===== config.mk =====
export PLATFORM = ihp-sg13g2
export DESIGN_NAME = carry_select_seq_add
export DESIGN_NICKNAME = d
export VERILOG_FILES = /design/src/rtl/carry_select_seq_add.sv
export SDC_FILE = /design/constraint.sdc
export NUM_CORES = 1
export LEC_CHECK = 0
export ABC_AREA = 1
export BUFFER_PORTS_ARGS = -buffer_cell sg13g2_buf_2
export CORE_MARGIN = 20
export CORE_UTILIZATION = 44
export DETAILED_ROUTE_END_ITERATION = 12
export HOLD_SLACK_MARGIN = 0.12
export PLACE_DENSITY = 0.76
export SLEW_MARGIN = 20
export SYNTH_ARGS = -nofsm -noshare
export SYNTH_HDL_FRONTEND = slang
export SYNTH_SLANG_ARGS = --single-unit

===== constraint.sdc =====
create_clock -name clk -period 2 [get_ports clk]
set_clock_uncertainty 0.2 [all_clocks]
set_input_delay 0 -clock clk [delete_from_list [all_inputs] [get_ports clk]]
set_output_delay 0 -clock clk [all_outputs]
set_load 0.05 [all_outputs]

===== src/rtl/carry_select_seq_add.sv =====
// Byte-serial adder: one 8-bit carry-select adder reused over NBYTES cycles, LSB byte first.
// Latency: out_valid rises NBYTES cycles after accept; issue-to-issue NBYTES+2 cycles.
// Backpressure: in_ready only in IDLE; the result holds in DONE until out_ready.

module carry_select_adder8 (
    input  logic [7:0] a,
    input  logic [7:0] b,
    input  logic       cin,
    output logic       cout,
    output logic [7:0] sum
);
    logic [4:0] lo;
    logic [4:0] hi0;
    logic [4:0] hi1;

    // Upper nibble is precomputed for both carry values, then picked by the low nibble carry.
    assign lo   = {1'b0, a[3:0]} + {1'b0, b[3:0]} + {4'd0, cin};
    assign hi0  = {1'b0, a[7:4]} + {1'b0, b[7:4]};
    assign hi1  = hi0 + 5'd1;
    assign sum  = {(lo[4] ? hi1[3:0] : hi0[3:0]), lo[3:0]};
    assign cout = lo[4] ? hi1[4] : hi0[4];
endmodule

module carry_select_seq_add #(
    parameter int NBYTES = 4
) (
    input  logic                clk,
    input  logic                rst_n,
    input  logic                in_valid,
    output logic                in_ready,
    input  logic [8*NBYTES-1:0] in_a,
    input  logic [8*NBYTES-1:0] in_b,
    input  logic                in_cin,
    output logic                out_valid,
    input  logic                out_ready,
    output logic [8*NBYTES-1:0] out_sum,
    output logic                out_cout,
    output logic                out_ovf,
    output logic                busy
);
    localparam int W  = 8 * NBYTES;
    localparam int IW = $clog2(NBYTES);

    localparam logic [1:0] S_IDLE = 2'd0;
    localparam logic [1:0] S_RUN  = 2'd1;
    localparam logic [1:0] S_DONE = 2'd2;

    logic [1:0]    state_q, state_d;
    logic [IW-1:0] idx_q, idx_d;
    logic [W-1:0]  a_q, a_d;
    logic [W-1:0]  b_q, b_d;
    logic [W-1:0]  sum_q, sum_d;
    logic          carry_q, carry_d;
    logic          msb_cin_q, msb_cin_d;

    logic [7:0]    add_a;
    logic [7:0]    add_b;
    logic [7:0]    add_sum;
    logic          add_cout;
    logic          last_byte;

    always_comb begin
        add_a = '0;
        add_b = '0;
        for (int i = 0; i < NBYTES; i++) begin
            if (idx_q == IW'(i)) begin
                add_a = a_q[8*i +: 8];
                add_b = b_q[8*i +: 8];
            end
        end
    end

    carry_select_adder8 u_add (
        .a    (add_a),
        .b    (add_b),
        .cin  (carry_q),
        .cout (add_cout),
        .sum  (add_sum)
    );

    assign last_byte = (idx_q == IW'(NBYTES - 1));

    always_comb begin
        state_d   = state_q;
        idx_d     = idx_q;
        a_d       = a_q;
        b_d       = b_q;
        sum_d     = sum_q;
        carry_d   = carry_q;
        msb_cin_d = msb_cin_q;
        case (state_q)
            S_IDLE: begin
                if (in_valid) begin
                    a_d     = in_a;
                    b_d     = in_b;
                    carry_d = in_cin;
                    idx_d   = '0;
                    state_d = S_RUN;
                end
            end
            S_RUN: begin
                for (int i = 0; i < NBYTES; i++) begin
                    if (idx_q == IW'(i)) begin
                        sum_d[8*i +: 8] = add_sum;
                    end
                end
                carry_d = add_cout;
                if (last_byte) begin
                    // Carry into the top bit of the word, recovered from the top byte's operands and sum.
                    msb_cin_d = add_a[7] ^ add_b[7] ^ add_sum[7];
                    state_d   = S_DONE;
                end else begin
                    idx_d = idx_q + IW'(1);
                end
            end
            S_DONE: begin
                if (out_ready) begin
                    state_d = S_IDLE;
                end
            end
            default: state_d = S_IDLE;
        endcase
    end

    always_ff @(posedge clk or negedge rst_n) begin
        if (!rst_n) begin
            state_q   <= S_IDLE;
            idx_q     <= '0;
            a_q       <= '0;
            b_q       <= '0;
            sum_q     <= '0;
            carry_q   <= 1'b0;
            msb_cin_q <= 1'b0;
        end else begin
            state_q   <= state_d;
            idx_q     <= idx_d;
            a_q       <= a_d;
            b_q       <= b_d;
            sum_q     <= sum_d;
            carry_q   <= carry_d;
            msb_cin_q <= msb_cin_d;
        end
    end

    assign in_ready  = (state_q == S_IDLE);
    assign out_valid = (state_q == S_DONE);
    assign busy      = (state_q != S_IDLE);
    assign out_sum   = sum_q;
    assign out_cout  = carry_q;
    assign out_ovf   = msb_cin_q ^ carry_q;
endmodule


# Yosys cells after proc, flatten, opt, wreduce, memory -nomap -nowiden
# Cells that the tools add are included.
[op_classes]
n_addsub = 5
n_eq_ne = 9
mux = 19
bitwise_logic = 3
n_reduce_logical = 12
[ops]
columns = ["cell", "n"]
rows = [
  ["8-bit 2-to-1 mux", 8],
  ["2-bit AND reduction", 6],
  ["4-bit by 4-bit adder with 5-bit output", 2],
  ["2-bit 2-to-1 mux", 5],
  ["2-bit == test (second input constant)", 3],
  ["2-bit != test (second input constant)", 3],
  ["2-bit case mux with 3 select lines", 1],
  ["3-bit AND reduction", 2],
  ["5-bit by 1-bit adder with 5-bit output", 1],
  ["5-bit by 1-bit adder with 5-bit output (second input constant)", 1],
  ["2-bit by 1-bit == test with 1-bit output (second input constant)", 2],
  ["2-bit zero test", 2],
  ["4-bit 2-to-1 mux", 1],
  ["2-bit case mux with 2 select lines", 1],
  ["2-bit nonzero test", 2],
  ["1-bit bitwise XOR", 3],
  ["2-bit by 1-bit adder with 2-bit output (second input constant)", 1],
  ["1-bit 2-to-1 mux", 2],
  ["2-bit by 1-bit != test with 1-bit output (second input constant)", 1],
  ["1-bit case mux with 2 select lines", 1],
]
[totals]
register_bits = 102
in_bits = 69
output_inout_bits = 37
word_cells = 58

# Longest topological paths before layout
# Gate-level depths: netlist (run 1).
[depth]
ltp_word = 9
ltp_mapped = 18
ltp_nobuf = 16

# Hierarchy
# From an unflattened synthesis (run 1), not the netlist that was laid out.
[unflattened]
cells_unflattened = 417
hier_area_um2 = 8470.4
[modules_own_cells]
columns = ["mod", "n_inst", "cells_each", "area_per_inst_um2", "seq_area_each_um2"]
rows = [
  ["carry_select_seq_add", 1, 367, 7947.8, 4996.9],
  ["carry_select_adder8", 1, 50, 522.5, 0.0],
]

# Worst setup path before layout (run 1)
# OpenSTA, ideal clock, no wires.
[synth_path]
path_type = "flip-flop to flip-flop"
startpoint = "register idx_q[1]"
endpoint = "register carry_q (netlist: out_cout)"
setup_ns = 0.118
arrival_ns = 1.423
required_ns = 1.682
slack_ns = 0.258
stages_incl_launch_ff = 16
n_path_buf = 3
synth_period_minus_slack_ns = 1.742
path_cell_list = "dfrbpq_1 > buf_16 > nor2_2 > buf_8 > buf_4 > a22oi_1 > nand3_1 > xor2_1 > nand2_2 > nand2_2 > nand2_2 > a21oi_2 > nand4_1 > nand2_2 > nand2_2 > nand2_2"
[synth_between]
elab_chain_len = 9
word_cells_on_any_way = 18
classes_between = "add/sub (4); eq/ne (3); mux (10); reduce/logical (1)"
[synth_rtl]
columns = ["element", "line", "rtl"]
rows = [
  ["start, declared", "49", "logic [IW-1:0] idx_q, idx_d;"],
  ["start signal, assigned", "136", "idx_q <= idx_d;"],
  ["2-bit zero test", "66", "if (idx_q == IW'(i)) begin"],
  ["8-bit 2-to-1 mux (4 in series)", "66", ""],
  ["4-bit by 4-bit adder with 5-bit output (on tied branches)", "18, 17", ""],
  ["5-bit by 1-bit adder with 5-bit output (on tied branches)", "19, 17", ""],
  ["1-bit 2-to-1 mux *", "21", "assign cout = lo[4] ? hi1[4] : hi0[4];"],
  ["1-bit case mux with 2 select lines *", "91", "case (state_q)"],
  ["end signal, assigned", "140", "carry_q <= carry_d;"],
  ["end, declared", "53", "logic carry_q, carry_d;"],
]
# Mark *: on every way between the ends. The rest lies on a longest branch, timed or not.
# A chain may end at the register's enable or synchronous reset.

# Worst setup path in the final report (run 1)
[layout_path]
startpoint = "register idx_q[1]"
endpoint = "register msb_cin_q"
[layout_between]
elab_chain_len = 9
word_cells_on_any_way = 20
classes_between = "add/sub (4); eq/ne (3); mux (9); bitwise (2); reduce/logical (2)"
[layout_rtl]
columns = ["element", "line", "rtl"]
rows = [
  ["2-bit zero test", "66", ""],
  ["8-bit 2-to-1 mux (4 in series)", "66", ""],
  ["4-bit by 4-bit adder with 5-bit output (on tied branches)", "18, 17", ""],
  ["5-bit by 1-bit adder with 5-bit output (on tied branches)", "19, 17", ""],
  ["4-bit 2-to-1 mux", "20", "assign sum = {(lo[4] ? hi1[3:0] : hi0[3:0]), lo[3:0]};"],
  ["1-bit bitwise XOR", "110", "msb_cin_d = add_a[7] ^ add_b[7] ^ add_sum[7];"],
  ["end signal, assigned", "141", "msb_cin_q <= msb_cin_d;"],
  ["end, declared", "54", "logic msb_cin_q, msb_cin_d;"],
]
# Several ways; a longest one is shown, not always the timed one.

==> summary.txt, run 1 <==
Status
  – Outcome: finished with violations
  – Failing checks: fanout limit

Finish
  – Fill count: 789
  – Antenna cells: 0
  – Most common cell after layout, fill and taps aside: dlygate4sd3_1
  – Final instance area: 13190 um^2
  – Fin util: 69.41%
  – Layout area overhead: 52.78%
  – Most frequent cells in the layout: 151 x dlygate4sd3_1, 112 x buf_2, 100 x dfrbpq_1, 55 x mux2_1, 53 x buf_1
  – # nets final: 828
  – Layout cell share with drive strength beyond 1: 23.47%
  – Final cell count without fillers: 767

Yosys
  – Cell Area, Synth: 8635 um^2
  – Primary FF master, synth: dfrbpq_1
  – Syn_area_per_cell: 19.71 um^2
  – #FFs+latches synth: 102
  – Yosys cell types: 26
  – Area leader, netlist: dfrbpq_1
  – Syn Inst Count: 438
  – Sequential share of the synthesized area: 57.87%
  – Mapped Nets: 507
  – Most area-consuming cells after synthesis: dfrbpq_1 58%, mux2_1 12%, a21oi_1 3.9%, nor2_1 3.7%, nand2_1 3.1%
  – Synth warn: 1
  – Post-synth top area share: 57.87%

Timing
  – Final worst-path cycle share: 97.44%
  – Max-fanout violation count: 1
  – Fin crit period: 1.949 ns
  – Slew headroom: 88.64%
  – Highest Clock Rate: 0.5131 GHz
  – Tightest Pin Transition: 0.2848 ns
  – Final slew viol count: 0
  – Final setup viols: 0
  – Final Hold Fails: 0

Flow run
  – Maxcap violations: 0

Clocking
  – Clock buffer depth: 2
  – CTS Root Cell: buf_8
  – CTS tree: built
  – Clock latency on the worst-skew pair: 0.30 ns
  – H-Tree Depth: 4
  – Num CTS Buffers: 17
  – Clock transition at path regs: 0.03 ns
  – Clock sink total: 102

Hold path
  – Hold path depth: 2
  – Hold WC Path Type: reg -> reg

Floorplanning
  – Die Wd: 180.1 um
  – Effective utilization at floorplan: 45.43%
  – # IOs: 106
  – Die area: 32430 um^2
  – Die Y: 180.1 um
  – Core area: 19010 um^2
  – Num rows: 36
  – Tap cells: 0

Global routing
  – Vias in the first global route: 4446
  – Metal2 Track Usage GR: 22.16%
  – GR peak layer: Metal2
  – GR Util Metal3: 13.09%
  – Grt total ovfl: 0
  – First-pass GRT wire length: 31590 um
  – Pin count of the biggest net entering global routing: 17
  – Initial antenna violation count: 0
  – Metal4 Use GR: 0.2890%
  – All-Layer GR Usage: 8.608%

Routing
  – Via count: 4502
  – Starting DRT DRC Count: 286
  – DRC: 0
  – DR WL/cell: 29.45 um
  – Antenna Nets Post-Route: 0
  – DR vias/cell: 5.870
  – First-pass DRT Iterations: 4
  – Drt total wl: 22590 um

Critical path
  – R2r worst-path depth: 16
  – WP data required: 1.98 ns
  – Critical path arrival: 1.93 ns
  – CP max FO: 8
  – Crit Path Class: reg -> reg
  – Startpoint types: flip-flop
  – Worst setup EP type: flip-flop

Placement
  – Placed cell areas: 9745 um^2
  – Inst Count DP: 576
  – Dpl hpwl: 13670 um
  – PortBufs: 105
  – Placer Congestion: 0.5529
worst paths after layout:
| path | startpoint | slack [ns] | to |
|---|---|---|---|
| min in group asynchronous | rst_n | 0.25 | b_q[10]$_DFFE_PN0P_ |
| min reg2reg | out_sum[25]$_DFFE_PN0P_ | 0.11 | out_sum[25]$_DFFE_PN0P_ |
| min | out_sum[25]$_DFFE_PN0P_ | 0.11 | out_sum[25]$_DFFE_PN0P_ |
| max reg2reg | idx_q[1]$_DFFE_PN0P_ | 0.05 | msb_cin_q$_DFFE_PN0P_ |
| max in group asynchronous | rst_n | 0.96 | b_q[30]$_DFFE_PN0P_ |
| max | idx_q[1]$_DFFE_PN0P_ | 0.05 | msb_cin_q$_DFFE_PN0P_ |
logic make-up (layout without fill, tap and decap cells):
family	count (synthesis)	in the layout	synth area share (%)
simple gates	144	144	14.06
xor+xnor	13	13	2.186
compound gates	78	78	8.881
mux	55	55	11.56
flops	102	102	57.87
buf+inv	46	375	5.443
critical path, cell delays in order (launching register included):
cell and delay, ns:
dfrbpq_2 0.23, buf_2 0.12, inv_8 0.03, nor2_2 0.10, buf_8 0.11, a22oi_1 0.08
nand3_1 0.09, xor2_1 0.19, nand2_2 0.09, nand2_2 0.05, nand2_2 0.07, nand2_2 0.05
nand4_1 0.10, buf_2 0.12, buf_4 0.08, nand3_1 0.04, nor2b_1 0.09
state kept, by name, indices dropped and copies added (netlist names):
| register | flops |
|---|---|
| msb_cin_q | 1 |
| out_sum | 32 |
| state_q | 2 |
| b_q | 32 |
| idx_q | 2 |
| a_q | 32 |
| out_cout | 1 |
cells in the mapped netlist, types with 3 or more instances:
cell and count:
a21oi_1 37, a21oi_2 3, a22oi_1 18, and2_1 3, buf_1 12, buf_4 5, dfrbpq_1 102, inv_1 21
mux2_1 55, nand2_1 37, nand2_2 18, nand2b_1 7, nand3_1 17, nor2_1 44, nor2_2 10, nor2b_1 5
o21ai_1 18, xnor2_1 8, xor2_1 5
repair_timing:
item	4_1_cts	5_1_grt
pin swaps	0	9
gates resized for setup	2	16
hold endpoints to repair	108	59
setup buffers	0	13
hold buffers	121	30
endpoints found under the setup margin	8	20
metal layers:
metal,share of wire [%],wire length (um)
Metal5,0.066,15
Metal4,3.7,830
Metal3,42,9375
Metal2,55,12370
cell type report:
class,instances,area [um^2],share of cell area [%]
clock buffers,17,749.3,5.680
clock inverters,10,54.43,0.4126
inverters,25,172.4,1.307
multi-input cells,290,3193,24.21
flip-flops and latches,102,5000,37.90
repair buffers,323,4023,30.49
per-stage QoR:
stage	hold WS (ns)	TNS, ns	setup slack [ns]
4_1_cts	-0.3024	0	0.01220
2_1_floorplan	-0.1030	0	0.2584
3_3_place_gp	-0.02512	0	0.06213
6_report	0.1075	0	0.05115
5_1_grt	0.1266	-0.5304	-0.06369
3_5_place_dp	-0.02026	-0.2170	-0.06036
Power of run 1 is left out: the tool's default activity adds up to more than one toggle a clock period on the data nets, which glitch-free logic cannot reach.
==> run 2, diff against run 1 <==
- REMOVE_ABC_BUFFERS: not set -> 1
==> summary.txt, run 2 (synthesized netlist as in run 1, its figures left out) <==
Hold path
  – Hold WC Path Type: reg -> reg

Clocking
  – Clock latency on the worst-skew pair: 0.30 ns (about the same)
  – Clock buffer depth: 2 (unchanged)
  – CTS tree: built
  – Clock transition at path regs: 0.03 ns (about the same)
  – CTS Root Cell: buf_8
  – H-Tree Depth: 4 (unchanged)
  – Num CTS Buffers: 17 (unchanged)
  – Clock sink total: 102 (unchanged)

Placement
  – Inst Count DP: 577 (+0.17%)
  – PortBufs: 105 (unchanged)
  – Dpl hpwl: 13770 um (+0.68%)
  – Placed cell areas: 9754 um^2 (about the same)
  – Placer Congestion: 0.5476 (-0.96%)
  – Placement Setup Slack: -0.06466 ns (-0.004303 ns)

Critical path
  – Worst path cell trace: nor2_2, buf_2, buf_1, nand2_1, o21ai_1, nor2_2, nand2_2, nand2_2, o21ai_1, nand2_2, nand2_2, nand2_2, a21oi_2, nand4_1, buf_2, nand2_2, nand2_2, nand2_2
  – CP delay by family, top: simple AND/OR/NAND/NOR gates
  – Worst setup EP type: flip-flop
  – CP max FO: 5 (-3)
  – CP max stage delay: 0.23 ns (about the same)
  – Crit path top cell by count: nand2_2
  – Startpoint types: flip-flop
  – WP data required: 1.98 ns (about the same)
  – CP max stage cell: dfrbpq_2
  – Critical path arrival: 1.95 ns (+0.02 ns)
  – Worst Path Buf+Inv: 3 (-2)
  – Crit Path Class: reg -> reg

Floorplanning
  – Core area: 19010 um^2 (unchanged)
  – # IOs: 106 (unchanged)
  – Effective utilization at floorplan: 45.43% (unchanged)
  – Tap cells: 0 (unchanged)
  – Die Y: 180.1 um (unchanged)
  – Num rows: 36 (unchanged)
  – Die area: 32430 um^2 (unchanged)
  – Die Wd: 180.1 um (unchanged)

Routing
  – Drt total wl: 21770 um (-3.6%)
  – DRC: 0 (unchanged)
  – Starting DRT DRC Count: 202 (-29%)
  – Antenna Nets Post-Route: 0 (unchanged)
  – DR WL/cell: 28.23 um (-4.1%)
  – WL Metal2: 12280 um (-0.69%)
  – Via count: 4443 (-1.3%)
  – Metal3 WL post-DR: 8676 um (-7.5%)
  – DR WL Metal4: 809 um (-2.5%)
  – First-pass DRT Iterations: 4 (unchanged)
  – DR vias/cell: 5.763 (-1.8%)

Finish
  – Final cell count without fillers: 771 (+0.52%)
  – # nets final: 832 (+0.48%)
  – Layout cell share with drive strength beyond 1: 23.61% (+0.14 points)
  – Most common cell after layout, fill and taps aside: dlygate4sd3_1
  – Most frequent cells in the layout: 146 x dlygate4sd3_1, 112 x buf_2, 100 x dfrbpq_1, 59 x buf_1, 55 x mux2_1
  – Final instance area: 13210 um^2 (about the same)
  – Fill count: 780 (-1.1%)
  – Antenna cells: 0 (unchanged)
  – Layout area overhead: 52.93% (about the same)
  – Fin util: 69.47% (about the same)

Timing
  – Slew headroom: 87.63% (-1.0 points)
  – Final slew viol count: 0 (unchanged)
  – Max-fanout violation count: 1 (unchanged)
  – Final worst-path cycle share: 98.27% (+0.83 points)
  – Highest Clock Rate: 0.5088 GHz (-0.85%)
  – Final Hold Fails: 0 (unchanged)
  – Setup slack after layout: 0.03452 ns (-0.01662 ns)
  – Final setup viols: 0 (unchanged)
  – Fin crit period: 1.965 ns (+0.01662 ns)
  – RSZ-0062 raised after global routing: true
  – Tightest Pin Transition: 0.3101 ns (+0.02527 ns)

Global routing
  – First-pass GRT wire length: 31750 um (+0.53%)
  – Initial antenna violation count: 0 (unchanged)
  – Vias in the first global route: 4442 (-0.090%)
  – Pin count of the biggest net entering global routing: 17 (unchanged)
  – All-Layer GR Usage: 8.688% (+0.081 points)
  – Grt total ovfl: 0 (unchanged)

Status
  – Outcome: finished with violations
  – Failing checks: fanout limit

Flow run
  – Maxcap violations: 0 (unchanged)
==> run 2: final cells by class <==
class / instances / area (um^2) / area share (%)
repair buffers: 327 / 4037 / 30.57
clock buffers: 17 / 749.3 / 5.675
multi-input cells: 290 / 3192 / 24.17
inverters: 25 / 172.4 / 1.305
clock inverters: 10 / 54.43 / 0.4122
flip-flops and latches: 102 / 5000 / 37.87
==> run 2: through the flow <==
step                hold WS, ns  TNS (ns)
floorplan               -0.1030    -55.95
global placement       -0.01703         0
detailed placement     -0.01654   -0.4273
CTS                     -0.2998         0
global route             0.1205   -0.7921
finish                   0.1043         0
==> run 2: worst register-to-register path, delay by kind of cell (launching register included) <==
family	cells	stage delay, ns
DFF	1	0.23
AOI/OAI and AO/OA	3	0.35
and+or+nand+nor	12	0.74
buffers and inverters	3	0.32
==> run 2: worst paths after layout <==
path                                         startpoint                 endpoint  slack, ns  depth (start not counted)
worst max-delay path               idx_q[0]$_DFFE_PN0P_     out_cout$_DFFE_PN0P_       0.03                         18
worst min-delay path            out_sum[31]$_DFFE_PN0P_  out_sum[31]$_DFFE_PN0P_       0.10                          2
worst max register to register     idx_q[0]$_DFFE_PN0P_     out_cout$_DFFE_PN0P_       0.03                         18
worst min register to register  out_sum[31]$_DFFE_PN0P_  out_sum[31]$_DFFE_PN0P_       0.10                          2
max in group asynchronous                         rst_n   out_sum[4]$_DFFE_PN0P_       0.91                          4
min in group asynchronous                         rst_n      b_q[23]$_DFFE_PN0P_       0.15                          2
==> run 2: what timing repair did <==
item | in CTS | in global routing
setup buffers | 3 | 19
gates cloned | 0 | 0
endpoints found under the hold margin | 124 | 39
setup endpoints to repair | 18 | 21
resized for setup | 1 | 16
pin swaps | 2 | 12
hold buffers | 122 | 24
==> run 2: routing by layer <==
| metal | track usage, % | share of wire (%) | vias to the layer above |
|---|---|---|---|
| Metal1 | - | - | 2227 |
| Metal2 | 23.84 | 56 | 2086 |
| Metal3 | 12.15 | 40 | 130 |
| Metal4 | 0.2064 | 3.7 | 0 |
| Metal5 | 0 | 0 | - |
Power of run 2 is left out for the same reason.
==> run 3, diff against run 2 <==
- RECOVER_POWER: not set -> 25
==> summary.txt, run 3 (synthesized netlist as in run 1, its figures left out) <==
Global routing
  – Vias in the first global route: 4442 (unchanged)
  – First-pass GRT wire length: 31750 um (unchanged)
  – Pin count of the biggest net entering global routing: 17 (unchanged)
  – Initial antenna violation count: 0 (unchanged)
  – All-Layer GR Usage: 8.688% (unchanged)
  – Grt total ovfl: 0 (unchanged)

Timing
  – Fin crit period: 1.964 ns (-0.001346 ns)
  – Final worst-path cycle share: 98.21% (about the same)
  – Tightest Pin Transition: 0.3140 ns (+0.003974 ns)
  – Final slew viol count: 0 (unchanged)
  – Final setup viols: 0 (unchanged)
  – Slew headroom: 87.48% (-0.16 points)
  – Setup slack after layout: 0.03587 ns (+0.001346 ns)
  – RSZ-0062 raised after global routing: true
  – Final Hold Fails: 0 (unchanged)
  – Max-fanout violation count: 1 (unchanged)
  – Highest Clock Rate: 0.5091 GHz (about the same)

Critical path
  – CP max stage delay: 0.23 ns (about the same)
  – Worst Path Buf+Inv: 3 (unchanged)
  – Worst setup EP type: flip-flop
  – FF-to-FF Start: idx_q[0]$_DFFE_PN0P_
  – Reg-to-reg slack, setup: 0.04 ns (about the same)
  – CP delay by family, top: simple AND/OR/NAND/NOR gates
  – Crit Path Class: reg -> reg
  – Startpoint types: flip-flop
  – CP max stage cell: dfrbpq_2
  – R2r worst-path depth: 17 (-1)
  – Critical path arrival: 1.95 ns (about the same)
  – Worst path cell trace: nor2_2, buf_2, buf_1, nand2_1, o21ai_1, nor2_2, nand2_2, nand2_2, o21ai_1, nand2_2, nand2_2, nand2_2, a21oi_2, nand4_1, buf_2, nand3_1, nand2_1
  – CP max FO: 5 (unchanged)
  – Crit path top cell by count: nand2_2
  – WP data required: 1.98 ns (about the same)
  – Reg-to-Reg End: out_sum[23]$_DFFE_PN0P_

Finish
  – Final cell count without fillers: 771 (unchanged)
  – Most common cell after layout, fill and taps aside: dlygate4sd3_1
  – Most frequent cells in the layout: 146 x dlygate4sd3_1, 100 x dfrbpq_1, 92 x buf_1, 79 x buf_2, 55 x mux2_1
  – # nets final: 832 (unchanged)
  – Final instance area: 13150 um^2 (-0.45%)
  – Fill count: 795 (+1.9%)
  – Antenna cells: 0 (unchanged)
  – Layout area overhead: 52.24%
  – Layout cell share with drive strength beyond 1: 19.33% (-4.3 points)

Floorplanning
  – Num rows: 36 (unchanged)
  – Core area: 19010 um^2 (unchanged)
  – Effective utilization at floorplan: 45.43% (unchanged)
  – # IOs: 106 (unchanged)
  – Tap cells: 0 (unchanged)
  – Die Wd: 180.1 um (unchanged)
  – Die Y: 180.1 um (unchanged)
  – Die area: 32430 um^2 (unchanged)

Routing
  – Starting DRT DRC Count: 224 (+11%)
  – Via count: 4455 (+0.27%)
  – Antenna Nets Post-Route: 0 (unchanged)
  – DRC: 0 (unchanged)
  – DR WL/cell: 28.09 um (-0.51%)
  – Drt total wl: 21660 um (-0.51%)
  – First-pass DRT Iterations: 5 (+1)
  – DR vias/cell: 5.778 (+0.27%)

Placement
  – Placed cell areas: 9754 um^2 (unchanged)
  – PortBufs: 105 (unchanged)
  – Inst Count DP: 577 (unchanged)
  – Placer Congestion: 0.5476 (unchanged)
  – Placement Setup Slack: -0.06466 ns (unchanged)
  – Dpl hpwl: 13770 um (unchanged)

Hold path
  – WHS Endpoint: out_sum[31]$_DFFE_PN0P_
  – Hold path depth: 2 (unchanged)
  – Hold Startpoint: out_sum[31]$_DFFE_PN0P_
  – Hold WC Path Type: reg -> reg

Clocking
  – Num CTS Buffers: 17 (unchanged)
  – Clock latency on the worst-skew pair: 0.30 ns (about the same)
  – Clock transition at path regs: 0.03 ns (about the same)
  – CTS Root Cell: buf_8
  – CTS tree: built
  – Clock buffer depth: 2 (unchanged)
  – Clock sink total: 102 (unchanged)
  – H-Tree Depth: 4 (unchanged)

Flow run
  – Maxcap violations: 0 (unchanged)

Status
  – Outcome: finished with violations
  – Failing checks: fanout limit
==> run 3: cell types whose count changed in the layout (fill, tap and decap cells not counted) <==
cell	previous run	this run
buf_2	112	79
buf_1	59	92
==> run 3: layout make-up <==
| type | count | area [um^2] | area share, % |
|---|---|---|---|
| multi-input cells | 290 | 3192 | 24.28 |
| repair buffers | 327 | 3977 | 30.26 |
| clock buffers | 17 | 749.3 | 5.700 |
| inverters | 25 | 172.4 | 1.311 |
| clock inverters | 10 | 54.43 | 0.4141 |
| flip-flops and latches | 102 | 5000 | 38.04 |
==> run 3: how the worst max path moves through the flow <==
stage / slack [ns] / to / start / cells after the start
final: 0.04 / out_sum[23]$_DFFE_PN0P_ / idx_q[0]$_DFFE_PN0P_ / 17
after detailed placement: -0.06 / out_sum[30]$_DFFE_PN0P_ / idx_q[0]$_DFFE_PN0P_ / 16
after CTS: 0.01 / out_sum[30]$_DFFE_PN0P_ / idx_q[1]$_DFFE_PN0P_ / 17
after floorplan: -0.87 / idx_q[0]$_DFFE_PN0P_ / state_q[0]$_DFFE_PN0P_ / 4
after global routing: -0.08 / out_sum[23]$_DFFE_PN0P_ / idx_q[0]$_DFFE_PN0P_ / 17
after global placement: 0.01 / out_sum[30]$_DFFE_PN0P_ / idx_q[0]$_DFFE_PN0P_ / 16
==> run 3: repair_timing <==
item,4_1_cts,5_1_grt
endpoints found under the hold margin,124,39
setup endpoints to repair,18,21
resized for setup,1,16
hold buffers,122,24
pin swaps,2,12
setup buffers,3,19
==> run 3: worst min-delay path, cell delays in order (launching register included) <==
cell,delay [ns]
dfrbpq_1,0.18
nand2_1,0.04
nand2_1,0.04
==> run 3: per-stage QoR <==
step / hold slack (ns) / TNS [ns] / utilization [%]
after global placement: -0.01703 / 0 / 51.32
after floorplan: -0.1030 / -55.95 / -
after CTS: -0.2998 / 0 / 66.18
after global routing: 0.1195 / -0.7921 / 69.16
final: 0.1004 / 0 / 69.16
after detailed placement: -0.01654 / -0.4273 / 51.32
==> run 3: routing by layer <==
layer	part of all wire [%]	track usage [%]	vias to the layer above	wire (um)
Metal2	56	23.84	2085	12050
Metal5	0.042	0	-	9
Metal1	-	-	2226	-
Metal3	40	12.15	142	8632
Metal4	4.4	0.2064	2	962
Power of run 3 is left out for the same reason.
